### config.mk
export PLATFORM = asap7
export DESIGN_NAME = mem_scan_reader
export DESIGN_NICKNAME = d
export VERILOG_FILES = /design/src/rtl/mem_scan_reader.sv
export SDC_FILE = /design/constraint.sdc
export NUM_CORES = 1
export LEC_CHECK = 0
export BUFFER_PORTS_ARGS = -buffer_cell BUFx4_ASAP7_75t_R
export CORE_ASPECT_RATIO = 1.25
export CORE_UTILIZATION = 51
export CORNER = BC
export CTS_CLUSTER_SIZE = 28
export DETAILED_ROUTE_END_ITERATION = 8
export GPL_TIMING_DRIVEN = 0
export PLACE_DENSITY_LB_ADDON = 0.3
export SLEW_MARGIN = 15
export SYNTH_ARGS = -nofsm -noshare
export SYNTH_HDL_FRONTEND = slang
export SYNTH_SLANG_ARGS = --single-unit
### constraint.sdc
# times in ps, capacitances in fF
create_clock -name clk -period 415 [get_ports clk]
set_clock_uncertainty 15 [all_clocks]
set_input_delay 41.5 -clock clk [delete_from_list [all_inputs] [get_ports clk]]
set_output_delay 41.5 -clock clk [all_outputs]
set_load 5 [all_outputs]
### src/rtl/mem_scan_reader.sv
// Scans a 32x4 synchronous memory from start_addr up to address 31, presenting each
// word on a valid/ready port and advancing either on an internal tick or a step pulse.
module mem_scan_reader #(
   parameter int TICK_DIV = 25000000
) (
   input  logic       clk,
   input  logic       rst,
   input  logic       start,
   input  logic       stop,
   input  logic       step,
   input  logic       auto_mode,
   input  logic [4:0] start_addr,
   output logic [4:0] mem_addr,
   output logic       mem_rd,
   input  logic [3:0] mem_data,
   output logic [4:0] out_addr,
   output logic [3:0] out_data,
   output logic       out_valid,
   input  logic       out_ready,
   output logic       busy,
   output logic       done
);

   localparam int            TW       = (TICK_DIV > 1) ? $clog2(TICK_DIV) : 1;
   localparam logic [TW-1:0] TICK_MAX = TW'(TICK_DIV - 1);

   localparam logic [2:0] S_IDLE  = 3'd0;
   localparam logic [2:0] S_ISSUE = 3'd1;
   localparam logic [2:0] S_WAIT  = 3'd2;
   localparam logic [2:0] S_HOLD  = 3'd3;
   localparam logic [2:0] S_PACE  = 3'd4;

   logic [2:0]    state_q, state_d;
   logic [4:0]    addr_q, addr_d;
   logic [TW-1:0] tick_q, tick_d;
   logic [4:0]    out_addr_q, out_addr_d;
   logic [3:0]    out_data_q, out_data_d;
   logic          out_valid_q, out_valid_d;
   logic          done_q, done_d;

   always_comb begin
      // NOTE: every variable gets a default first so no path through the case infers a latch.
      state_d     = state_q;
      addr_d      = addr_q;
      tick_d      = tick_q;
      out_addr_d  = out_addr_q;
      out_data_d  = out_data_q;
      out_valid_d = out_valid_q;
      done_d      = 1'b0;

      // stop outranks everything else, including a handshake completing in the same cycle.
      if (stop) begin
         state_d     = S_IDLE;
         out_valid_d = 1'b0;
      end else begin
         case (state_q)
            S_IDLE: begin
               if (start) begin
                  addr_d  = start_addr;
                  state_d = S_ISSUE;
               end
            end
            S_ISSUE: state_d = S_WAIT;
            S_WAIT: begin
               out_data_d  = mem_data;
               out_addr_d  = addr_q;
               out_valid_d = 1'b1;
               state_d     = S_HOLD;
            end
            S_HOLD: begin
               if (out_valid_q && out_ready) begin
                  out_valid_d = 1'b0;
                  if (addr_q == 5'd31) begin
                     done_d  = 1'b1;
                     state_d = S_IDLE;
                  end else begin
                     tick_d  = '0;
                     state_d = S_PACE;
                  end
               end
            end
            S_PACE: begin
               // Counter only runs in auto mode so a mode flip mid-PACE resumes the count.
               if (auto_mode) begin
                  if (tick_q == TICK_MAX) begin
                     addr_d  = addr_q + 5'd1;
                     state_d = S_ISSUE;
                  end else begin
                     tick_d = tick_q + 1'b1;
                  end
               end else if (step) begin
                  addr_d  = addr_q + 5'd1;
                  state_d = S_ISSUE;
               end
            end
            default: state_d = S_IDLE;
         endcase
      end
   end

   // NOTE: sequential state uses non-blocking assignments so every flop samples pre-edge values.
   always_ff @(posedge clk or posedge rst) begin
      if (rst) begin
         state_q     <= S_IDLE;
         addr_q      <= '0;
         tick_q      <= '0;
         out_addr_q  <= '0;
         out_data_q  <= '0;
         out_valid_q <= 1'b0;
         done_q      <= 1'b0;
      end else begin
         state_q     <= state_d;
         addr_q      <= addr_d;
         tick_q      <= tick_d;
         out_addr_q  <= out_addr_d;
         out_data_q  <= out_data_d;
         out_valid_q <= out_valid_d;
         done_q      <= done_d;
      end
   end

   assign mem_addr  = addr_q;
   assign mem_rd    = (state_q == S_ISSUE);
   assign busy      = (state_q != S_IDLE);
   assign out_addr  = out_addr_q;
   assign out_data  = out_data_q;
   assign out_valid = out_valid_q;
   assign done      = done_q;

endmodule
Yosys cells after proc, flatten, opt, wreduce, memory -nomap -nowiden
Index checks and enable logic that the tools add are counted.
- reductions and logical operators: 11
- bitwise gates (word level): 1
- muxes and demuxes: 25
- add/sub/neg operators: 2
- eq/ne operators: 17
- operators with widths (kind ; count):
    two-way mux 25 bit ; 4
    one-hot mux 25 bit (2 select lines) ; 1
    adder 25 x 1 -> 25 bit (second input constant) ; 1
    equality test 25 bit (second input constant) ; 1
    two-way mux 3 bit ; 7
    two-way mux 5 bit ; 4
    one-hot mux 3 bit (5 select lines) ; 1
    != test 3 bit (second input constant) ; 4
    != test 2 bit (second input constant) ; 5
    one-hot mux 5 bit (2 select lines) ; 1
    != test 4 bit (second input constant) ; 2
    equality test 3 x 2 -> 1 bit (second input constant) ; 2
    two-way mux 1 bit ; 6
    AND reduction 6 bit ; 1
    nonzero test 3 bit ; 2
    adder 5 x 1 -> 5 bit (second input constant) ; 1
    equality test 5 bit (second input constant) ; 1
    AND reduction 5 bit ; 1
    AND reduction 2 bit ; 2
    AND reduction 4 bit ; 1
    nonzero test 2 bit ; 2
    equality test 3 x 1 -> 1 bit (second input constant) ; 1
    equality test 3 bit (second input constant) ; 1
    logical NOT 3 bit ; 1
    other kinds (3) ; 3
- register bits after elaboration: 44

Logic depth before layout (Yosys ltp)
Gate-level depths: netlist (run 1).
- depth after elaboration: 5
- mapped depth: 8
- gate-level depth less buffers: 6

Worst setup path before layout (run 1)
No wires, ideal clock.
- path kind: register to register
- from: register tick_q[0]
- to: register tick_q[24]
- slack: 141.9 ps
- stages on the path, launching flop included: 8
- required time: 384.6 ps
- arrival time: 242.7 ps
- clock period less this slack: 273.1 ps
- path buffers: 1
- path through: DFFASRHQNx1 OR4x2 OR5x1 BUFx3 OR4x1 OR5x1 OR3x1 OAI21x1
- longest elaborated chain between the ends: 4
- elaborated cells on any way between the ends: 7
- classes of those cells: add/sub (1); eq/ne (2); mux (3); reduce/logical (1)
- ends and longest elaborated chain (what ; RTL line ; source):
    start: declaration ; 35 ; logic [TW-1:0] tick_q, tick_d;
    start signal: assignment ; 114 ; tick_q <= tick_d;
    adder 25 x 1 -> 25 bit ; 89 ; tick_d = tick_q + 1'b1;
    two-way mux 25 bit ; 85 ; if (tick_q == TICK_MAX) begin
    two-way mux 25 bit ; 84 ; if (auto_mode) begin
    one-hot mux 25 bit (2 select lines) ; 56 ; case (state_q)
Several ways; a longest one is shown, not always the timed one. The select of a mux whose other input is x is not followed.
A chain may end at the register's enable or synchronous reset.

Worst setup path after layout (run 1)
Ends and elaborated chain as after synthesis.

==> results of run 1 <==
==> worst max-delay path by stage <==
stage                                  end  slack [ps]  cells past startpoint
floorplan           tick_q[24]$_DFFE_PP0P_         142                      7
global placement    tick_q[24]$_DFFE_PP0P_         128                      7
detailed placement  tick_q[24]$_DFFE_PP0P_         126                      7
CTS                 tick_q[24]$_DFFE_PP0P_         120                      7
global route        tick_q[24]$_DFFE_PP0P_         112                      7
finish              tick_q[24]$_DFFE_PP0P_         119                      7
==> through the flow <==
stage,setup slack [ps],std cells
5_1_grt,111.7,454
4_1_cts,119.9,454
3_5_place_dp,125.7,446
3_3_place_gp,128.5,444
6_report,119.3,454
2_1_floorplan,141.9,339
==> layer usage <==
layer / track usage (%) / wire length, µm
M5: 1.648 / 17
M6: 0 / 0
M2: 18.64 / 289
M4: 1.940 / 65
M7: 0 / 0
M3: 19.79 / 427
==> cells in the mapped netlist, types with 2 or more instances <==
cell type,count,area [µm²]
AO211x2,2,0.4666
OAI21x1,3,0.3499
NAND2x1,4,0.3499
OA211x2,6,0.6998
AOI21x1,2,0.2333
OR5x1,5,0.5832
OR4x1,11,1.123
AND5x1,4,0.4666
INVx1,56,2.449
OR4x2,3,0.3499
OR3x1,18,1.575
OA21x2,14,1.429
AO22x1,3,0.3937
DFFASRHQNx1,44,16.68
AOI211x1,2,0.3499
BUFx2,10,0.7290
AO221x1,18,2.624
OR2x2,7,0.6124
AO21x1,19,1.662
AND2x2,11,0.9623
OR3x2,2,0.2041
NOR2x1,17,1.487
AND3x1,23,2.012
==> cell families (layout without fill, tap and decap cells) <==
kind of cell           after synthesis  in the layout  synth area share, %
AO/OA/AOI/OAI                       73             73                22.58
other                                1             44               0.1111
AND/OR/NAND/NOR                    110            110                26.29
flip-flops                          44             44                42.35
buffers and inverters               68            111                8.663
==> power by group through the flow <==
stage | logic (mW) | registers [mW] | clock network, mW
2_1_floorplan | 0.239 | 0.210 | 0
3_3_place_gp | 0.319 | 0.213 | 0
3_5_place_dp | 0.323 | 0.214 | 0
4_1_cts | 0.324 | 0.210 | 0.0818
5_1_grt | 0.337 | 0.213 | 0.0855
6_report | 0.323 | 0.210 | 0.0807
==> sequential cells by signal, indices dropped and copies added, names as in the netlist <==
register / cells
mem_addr: 5
done: 1
state_q: 3
out_data: 4
tick_q: 25
out_valid: 1
out_addr: 5
==> final cells by class <==
type | instances | area, µm²
Fill cell | 415 | 28.34
Multi-Input combinational cell | 183 | 19.25
Sequential cell | 44 | 16.68
Timing Repair Buffer | 35 | 3.776
Inverter | 56 | 2.449
Tap cell | 72 | 2.100
Tie cell | 44 | 1.925
Buffer | 12 | 0.9623
Clock buffer | 5 | 0.3645
Clock inverter | 3 | 0.2624
==> worst max-delay path: stages (launching register included) <==
cell and delay (ps):
DFFASRHQNx1 58, OR4x2 43, OR5x1 34, BUFx3 19, OR4x1 39, OR5x1 41
OR3x1 25, OAI21x1 6
==> results.py, run 1 <==
metrics = {
    "outcome": {
        "outcome": "completed",
    },
    "power_and_ir_drop": {
        "p_sw_share_pct": 43.78,
        "power.switching_mw": 0.2689,
        "pwr-share-comb_pct": 52.6,
        "power-per-cell-area_mw_per_mm2": 12860,
        "internal_power_mw": 0.3453,
        "power_mw": 0.6142,
        "ir_worst_vdd_mv": 3.197,
        "leakagePower_nw": 22.86,
        "p_clk_share_pct": 13.1,
        "seqPwrFrac_pct": 34.2,
    },
    "worst_hold_path": {
        "hold_path.class": "input pin to flop",
        "min-delay-start": "out_ready",
        "whs_path_depth": 2,
        "min_to": "done$_DFF_PP0_",
    },
    "sta": {
        "maxSlewViolCount": 0,
        "finalSetupViolations": 0,
        "rsz0062_at_grt": "false",
        "max_slew_margin_pct": 69.78,
        "finalCritPeriodShare_pct": 71.24,
        "finalHoldViolations": 0,
        "fin_setup_tns_ps": 0,
        "period_minus_slack_ps": 295.7,
        "worst_pin_slew_ps": 96.71,
        "fin_worst_hold_slack_ps": 2.329,
        "clock.fmax_mhz": 3382,
    },
    "grt": {
        "grt_util_all_layers_pct": 8.718,
        "grt_pass1_wl_mm": 1.345,
        "grt_pass1_vias": 3010,
        "grt_max_degree": 20,
        "gr-total-overflow": 0,
    },
    "final_layout": {
        "utilization_pct": 62.76,
        "drive_gt1_share_pct": 27.23,
        "layout.nets": 397,
        "syn_to_final_growth_pct": 21.29,
        "final_common_cell": "INVx1",
        "final_cell_mix": "INVx1, DFFASRHQNx1, TIEHIx1, BUFx4, AND3x1",
        "antenna_cells": 0,
        "postLayoutCellArea_um2": 47.76,
    },
    "logic_synthesis": {
        "synth-seq-area-share_pct": 42.35,
        "synth_seq_cells": 44,
        "ys_warn_count": 1,
        "ys_types": 35,
        "ys.flop_type": "DFFASRHQNx1",
        "syn_avg_cell_area_um2": 0.1330,
        "postSynthCellCount": 296,
        "syn_area_um2": 39.38,
        "synthArstFlopShare_pct": 100.0,
    },
    "worst_setup_path": {
        "timing.rr.start": "tick_q[0]$_DFFE_PP0P_",
        "r2r_setup_slack_ps": 119,
        "cp.required_ps": 429,
        "critPathMaxFanout": 7,
        "ff2ff_path_depth": 7,
        "crit_start": "tick_q[0]$_DFFE_PP0P_",
        "cp-end-kind": "flop",
        "path_class": "flop to flop",
        "crit_path_start_kind": "flop",
        "critPathArrivalTime_ps": 310,
        "rr_endpoint": "tick_q[24]$_DFFE_PP0P_",
    },
    "clock_network": {
        "cts_tree": "done",
        "post-cts-setup-buffers": 0,
        "cts_resized": 0,
        "clk_pin_slew_ps": 34,
        "clock_latency_ps": 43,
        "cts_made_buffers": 5,
        "cts_hold_buf": 0,
        "clockRootBuffer": "BUFx2",
        "cts_buffer_depth": 2,
        "cts_htree_levels": 2,
        "cts.sinks": 44,
    },
    "placed_design": {
        "dp.final_hpwl_um": 609,
        "placedInstanceArea_um2": 47.14,
        "portBuffers": 33,
        "gp_congestion": 0.5383,
    },
    "floorplan": {
        "io_pins": 34,
        "fp.dieW_um": 9.859,
        "start_util_pct": 51.74,
        "die_area_um2": 116.6,
        "row_count": 36,
        "die_h_um": 11.82,
        "core_um2": 76.11,
    },
    "drt": {
        "via_per_inst": 6.778,
        "wl_um": 799,
        "wire_per_inst_um": 1.760,
        "drc_errors": 0,
        "drt_iter0_drc": 86,
        "vias": 3077,
        "ant_nets": 0,
        "dr.pass1.iters": 4,
    },
    "job": {
        "maxCapViolCount": 0,
    },
}
Power figures use the tool's default switching activity.
==> run 2, diff against run 1 <==
==> constraint.sdc (replaced) <==
# times in ps, capacitances in fF
create_clock -name clk -period 280 [get_ports clk]
set_clock_uncertainty 15 [all_clocks]
set_input_delay 28 -clock clk [delete_from_list [all_inputs] [get_ports clk]]
set_output_delay 28 -clock clk [all_outputs]
set_load 5 [all_outputs]
==> run 2 against run 1 <==
Against the previous run:
- core utilization is 2.5 points higher
- final area is 3.9% higher
- via count is 5.3% higher
- fmax is 7.5% higher
- die area stayed put
- register-to-register slack worse by 110 ps
- critical path type unchanged
==> results.py, run 2 (synthesized netlist as in run 1, its figures left out) <==
metrics = {
    "outcome": {
        "outcome": "completed",
    },
    "power_and_ir_drop": {
        "power.switching_mw": 0.4024,
        "p_sw_share_pct": 43.39,
        "pwr-share-comb_pct": 54.0,
        "ir_worst_vdd_mv": 4.844,
        "seqPwrFrac_pct": 33.1,
        "power-per-cell-area_mw_per_mm2": 18690,
        "internal_power_mw": 0.5251,
        "p_clk_share_pct": 12.8,
        "leakagePower_nw": 25.07,
    },
    "clock_network": {
        "cts_made_buffers": 5,
        "clk_pin_slew_ps": 34,
        "clockRootBuffer": "BUFx2",
        "cts_tree": "done",
        "clock_latency_ps": 43,
        "cts_buffer_depth": 2,
        "cts.sinks": 44,
        "cts_htree_levels": 2,
    },
    "sta": {
        "maxSlewViolCount": 0,
        "worst_pin_slew_ps": 95.88,
        "clock.fmax_mhz": 3636,
        "rsz0062_at_grt": "false",
        "fin_worst_hold_slack_ps": 1.157,
        "max_slew_margin_pct": 70.04,
        "fin_setup_tns_ps": 0,
        "finalCritPeriodShare_pct": 98.22,
        "finalHoldViolations": 0,
        "period_minus_slack_ps": 275.0,
        "finalSetupViolations": 0,
    },
    "final_layout": {
        "drive_gt1_share_pct": 31.19,
        "antenna_cells": 0,
        "postLayoutCellArea_um2": 49.63,
        "syn_to_final_growth_pct": 26.03,
        "largest_register_ffs": 25,
        "top_register": "tick_q",
        "final_common_cell": "INVx1",
        "nFillCells": 406,
        "final_cell_mix": "INVx1, DFFASRHQNx1, TIEHIx1, BUFx4, BUFx2",
        "layout.nets": 419,
    },
    "grt": {
        "grt_pass1_vias": 3097,
        "grt_max_degree": 20,
        "grt_pass1_wl_mm": 1.378,
        "gr-total-overflow": 0,
        "grt_util_all_layers_pct": 8.927,
    },
    "worst_setup_path": {
        "crit_chain": "OR4x2 > OR5x1 > BUFx3 > OR4x1 > OR5x1 > OR3x1 > OAI21x1",
        "critPathArrivalTime_ps": 289,
        "cp.required_ps": 294,
        "crit_top_cell": "OR5x1",
        "path_class": "flop to flop",
        "cp-end-kind": "flop",
        "crit_path_start_kind": "flop",
        "critPathMaxFanout": 7,
        "cpMaxStageDelayCell": "DFFASRHQNx1",
        "crit_family": "simple AND/OR/NAND/NOR gates",
        "crit_buf_inv": 1,
        "critical-path-max-stage-delay_ps": 52,
    },
    "drt": {
        "ant_nets": 0,
        "vias": 3239,
        "wl_um": 829,
        "drt_iter0_drc": 101,
        "wire_per_inst_um": 1.742,
        "drc_errors": 0,
        "via_per_inst": 6.805,
        "dr.pass1.iters": 4,
    },
    "floorplan": {
        "row_count": 36,
        "start_util_pct": 51.74,
        "fp.dieW_um": 9.859,
        "die_h_um": 11.82,
        "die_area_um2": 116.6,
        "io_pins": 34,
        "core_um2": 76.11,
    },
    "job": {
        "maxCapViolCount": 0,
    },
    "placed_design": {
        "gp_congestion": 0.5383,
        "dp.final_hpwl_um": 609,
        "portBuffers": 33,
        "placedInstanceArea_um2": 47.14,
    },
    "worst_hold_path": {
        "hold_path.class": "input pin to asynchronous set/reset pin",
    },
}
-- run 2: cell count changes in the layout (fill, tap and decap cells not counted), sizes merged --
cell and delta:
BUF +22
-- run 2: metrics by stage --
stage                     total power [mW]  setup WS, ps  utilization, %  instances
after floorplan                     0.6652         6.895               -        339
after global placement              0.7887        -6.549           61.40        444
after detailed placement            0.7965        -9.302           61.93        446
after CTS                           0.9229         1.463           64.58        471
after global routing                0.9592        0.4989           65.21        476
final                               0.9275         4.973           65.21        476
-- run 2: path summary, 6_finish.rpt --
path                                    startpoint                 endpoint  slack [ps]  depth (start not counted)
setup / recovery             tick_q[2]$_DFFE_PP0P_   tick_q[24]$_DFFE_PP0P_           5                          7
hold / removal                                 rst  out_addr[1]$_DFFE_PP0P_           1                          3
setup reg to reg             tick_q[2]$_DFFE_PP0P_   tick_q[24]$_DFFE_PP0P_           5                          7
hold reg to reg            mem_addr[3]$_DFFE_PP0P_  mem_addr[3]$_DFFE_PP0P_          26                          1
max in group asynchronous                      rst   tick_q[19]$_DFFE_PP0P_         188                          4
min in group clk                     start_addr[0]  mem_addr[0]$_DFFE_PP0P_           2                          3
-- run 2: metal layers --
layer | up-vias | GRT usage (%) | wire length [µm]
M7 | - | 0 | 0
M6 | 0 | 0 | 0
M5 | 0 | 1.648 | 18
M4 | 23 | 1.836 | 68
M3 | 212 | 20.44 | 445
M2 | 1784 | 19.07 | 296
M1 | 1220 | - | -
-- run 2: cell type report --
| type | instances | area (µm²) | area share [%] |
|---|---|---|---|
| buffer | 12 | 0.9623 | 1.939 |
| clock buffer | 5 | 0.3645 | 0.7344 |
| clock inverter | 3 | 0.2624 | 0.5288 |
| inverter | 56 | 2.449 | 4.935 |
| multi-input combinational | 183 | 19.30 | 38.90 |
| sequential | 44 | 16.68 | 33.61 |
| tap | 72 | 2.100 | 4.230 |
| tie | 44 | 1.925 | 3.878 |
| timing repair buffer | 57 | 5.584 | 11.25 |
-- run 2: repair_timing --
item	4_1_cts	5_1_grt
setup buffers	6	4
setup endpoints to repair	6	15
endpoints found under the hold margin	22	1
hold buffers	11	1
pin swaps	2	0
resized for setup	0	1
-- run 2: worst reg2reg max path, stage by stage (launching register included) --
cell,delay [ps]
DFFASRHQNx1,52
OR4x2,38
OR5x1,34
BUFx3,19
OR4x1,34
OR5x1,40
OR3x1,25
OAI21x1,6
-- run 2: power by group through the flow --
stage / Sequential, mW / Combinational [mW] / Clock, mW
final: 0.307 / 0.501 / 0.119
after global routing: 0.311 / 0.522 / 0.127
after global placement: 0.316 / 0.472 / 0
after detailed placement: 0.317 / 0.479 / 0
after floorplan: 0.311 / 0.354 / 0
after CTS: 0.308 / 0.494 / 0.121
==> run 3, diff against run 2 <==
--- a/config.mk
+++ b/config.mk
@@ -12,6 +12,7 @@
 export CTS_CLUSTER_SIZE = 28
 export DETAILED_ROUTE_END_ITERATION = 8
 export GPL_TIMING_DRIVEN = 0
+export MAX_ROUTING_LAYER = M5
 export PLACE_DENSITY_LB_ADDON = 0.3
 export SLEW_MARGIN = 15
 export SYNTH_ARGS = -nofsm -noshare
==> run 3 against run 2 <==
Against the previous run:
- highest routed layer unchanged
- register-to-register slack about the same
- combinational power about the same
- count of clock-buffer cells in the layout unchanged
==> results.py, run 3 (synthesized netlist as in run 1, its figures left out) <==
metrics = {
    "worst_setup_path": {
        "cp-end-kind": "flop",
        "path_class": "flop to flop",
        "ff2ff_path_depth": 7,
        "critPathMaxFanout": 10,
        "cp.required_ps": 304,
        "crit_family": "simple AND/OR/NAND/NOR gates",
        "critPathArrivalTime_ps": 298,
        "crit_buf_inv": 1,
        "timing.rr.start": "tick_q[21]$_DFFE_PP0P_",
        "rr_endpoint": "tick_q[12]$_DFFE_PP0P_",
        "r2r_setup_slack_ps": 5,
        "crit_chain": "OR4x1 > OR5x1 > OR4x1 > AND2x4 > BUFx6f > AND3x1 > AO221x1",
        "crit_path_start_kind": "flop",
        "crit_top_cell": "OR4x1",
        "cpMaxStageDelayCell": "DFFASRHQNx1",
        "critical-path-max-stage-delay_ps": 59,
    },
    "clock_network": {
        "cts_htree_levels": 2,
        "clockRootBuffer": "BUFx2",
        "cts.sinks": 44,
        "cts_tree": "done",
        "clk_pin_slew_ps": 34,
        "clock_latency_ps": 43,
        "cts_buffer_depth": 2,
        "cts_made_buffers": 5,
    },
    "job": {
        "maxCapViolCount": 0,
    },
    "drt": {
        "wire_per_inst_um": 1.744,
        "vias": 3227,
        "ant_nets": 0,
        "drc_errors": 0,
        "dr.pass1.iters": 3,
        "via_per_inst": 6.779,
        "wl_um": 830,
        "drt_iter0_drc": 113,
    },
    "placed_design": {
        "gp_congestion": 0.5953,
        "portBuffers": 33,
        "dp.final_hpwl_um": 609,
        "dp_slack_ps": -9.346,
    },
    "floorplan": {
        "row_count": 36,
        "fp.dieW_um": 9.859,
        "die_area_um2": 116.6,
        "start_util_pct": 51.74,
        "core_um2": 76.11,
        "io_pins": 34,
        "die_h_um": 11.82,
    },
    "sta": {
        "rsz0062_at_grt": "false",
        "worst_pin_slew_ps": 95.86,
        "clock.fmax_mhz": 3642,
        "maxSlewViolCount": 0,
        "setup_ws_ps": 5.440,
        "finalHoldViolations": 0,
        "finalSetupViolations": 0,
        "finalCritPeriodShare_pct": 98.06,
        "period_minus_slack_ps": 274.6,
        "max_slew_margin_pct": 70.04,
    },
    "power_and_ir_drop": {
        "ir_worst_vdd_mv": 4.845,
        "leakagePower_nw": 25.07,
        "power_mw": 0.9283,
        "power-per-cell-area_mw_per_mm2": 18700,
    },
    "final_layout": {
        "syn_to_final_growth_pct": 26.03,
        "top_register": "tick_q",
        "antenna_cells": 0,
        "final_cell_mix": "INVx1, DFFASRHQNx1, TIEHIx1, BUFx4, BUFx2",
        "layout.nets": 419,
        "nFillCells": 406,
        "final_common_cell": "INVx1",
        "largest_register_ffs": 25,
        "drive_gt1_share_pct": 31.19,
    },
    "grt": {
        "gr-total-overflow": 0,
        "grt_pass1_wl_mm": 1.378,
        "grt_util_all_layers_pct": 11.67,
        "grt_max_degree": 20,
        "grt_pass1_vias": 3094,
    },
    "worst_hold_path": {
        "hold_path.class": "input pin to asynchronous set/reset pin",
    },
    "outcome": {
        "outcome": "completed",
    },
}
==> run 3: cell counts in the layout (fill, tap and decap cells not counted) <==
Identical to the previous run, type by type.
==> run 3: layer usage <==
metal	global-route usage, %	routed length, µm	share of wire (%)
M6	-	0	0
M7	-	0	0
M5	1.867	18	2.2
M3	20.30	448	54
M4	1.870	65	7.8
M2	19.03	297	36
==> run 3: final cells by class <==
cell class                      count  area [µm²]  area share [%]
Tie cell                           44       1.925           3.878
Clock buffer                        5      0.3645          0.7344
Timing Repair Buffer               57       5.584           11.25
Clock inverter                      3      0.2624          0.5288
Buffer                             12      0.9623           1.939
Sequential cell                    44       16.68           33.61
Tap cell                           72       2.100           4.230
Multi-Input combinational cell    183       19.30           38.90
Inverter                           56       2.449           4.935
==> run 3: through the flow <==
step / setup TNS [ps] / cells / cell area [µm²] / util, % / hold slack [ps]
floorplan: 0 / 339 / 41.26 / - / 17.13
global placement: -6.593 / 444 / 46.73 / 61.40 / 25.11
detailed placement: -9.614 / 446 / 47.14 / 61.93 / 26.29
CTS: 0 / 471 / 49.15 / 64.58 / 0.08555
global route: 0 / 476 / 49.63 / 65.21 / 0.08740
finish: 0 / 476 / 49.63 / 65.21 / 1.215
==> run 3: tightest hold or removal path, stage by stage <==
cell and delay [ps]:
BUFx2 10, BUFx4 17, INVx1 36
==> run 3: what timing repair did <==
action	4_1_cts	5_1_grt
hold buffers	11	1
pin swaps	2	0
resized for setup	0	1
setup endpoints to repair	6	15
setup buffers	6	4
hold endpoints to repair	22	1
==> run 3: how the worst max path moves through the flow <==
stage	slack, ps	cells after the start	to	start
2_1_floorplan	7	7	tick_q[24]$_DFFE_PP0P_	tick_q[0]$_DFFE_PP0P_
3_3_place_gp	-7	7	tick_q[24]$_DFFE_PP0P_	tick_q[0]$_DFFE_PP0P_
3_5_place_dp	-9	7	tick_q[24]$_DFFE_PP0P_	tick_q[0]$_DFFE_PP0P_
4_1_cts	1	7	tick_q[24]$_DFFE_PP0P_	tick_q[2]$_DFFE_PP0P_
5_1_grt	0.5	7	tick_q[24]$_DFFE_PP0P_	tick_q[2]$_DFFE_PP0P_
6_report	5	7	tick_q[12]$_DFFE_PP0P_	tick_q[21]$_DFFE_PP0P_
==> run 3: report_power, final <==
group	switching [mW]	total, mW	leakage, nW	internal, mW
clock	0.0873	0.120	0.413	0.0324
combinational	0.271	0.501	19.9	0.230
sequential	0.0447	0.307	4.72	0.263
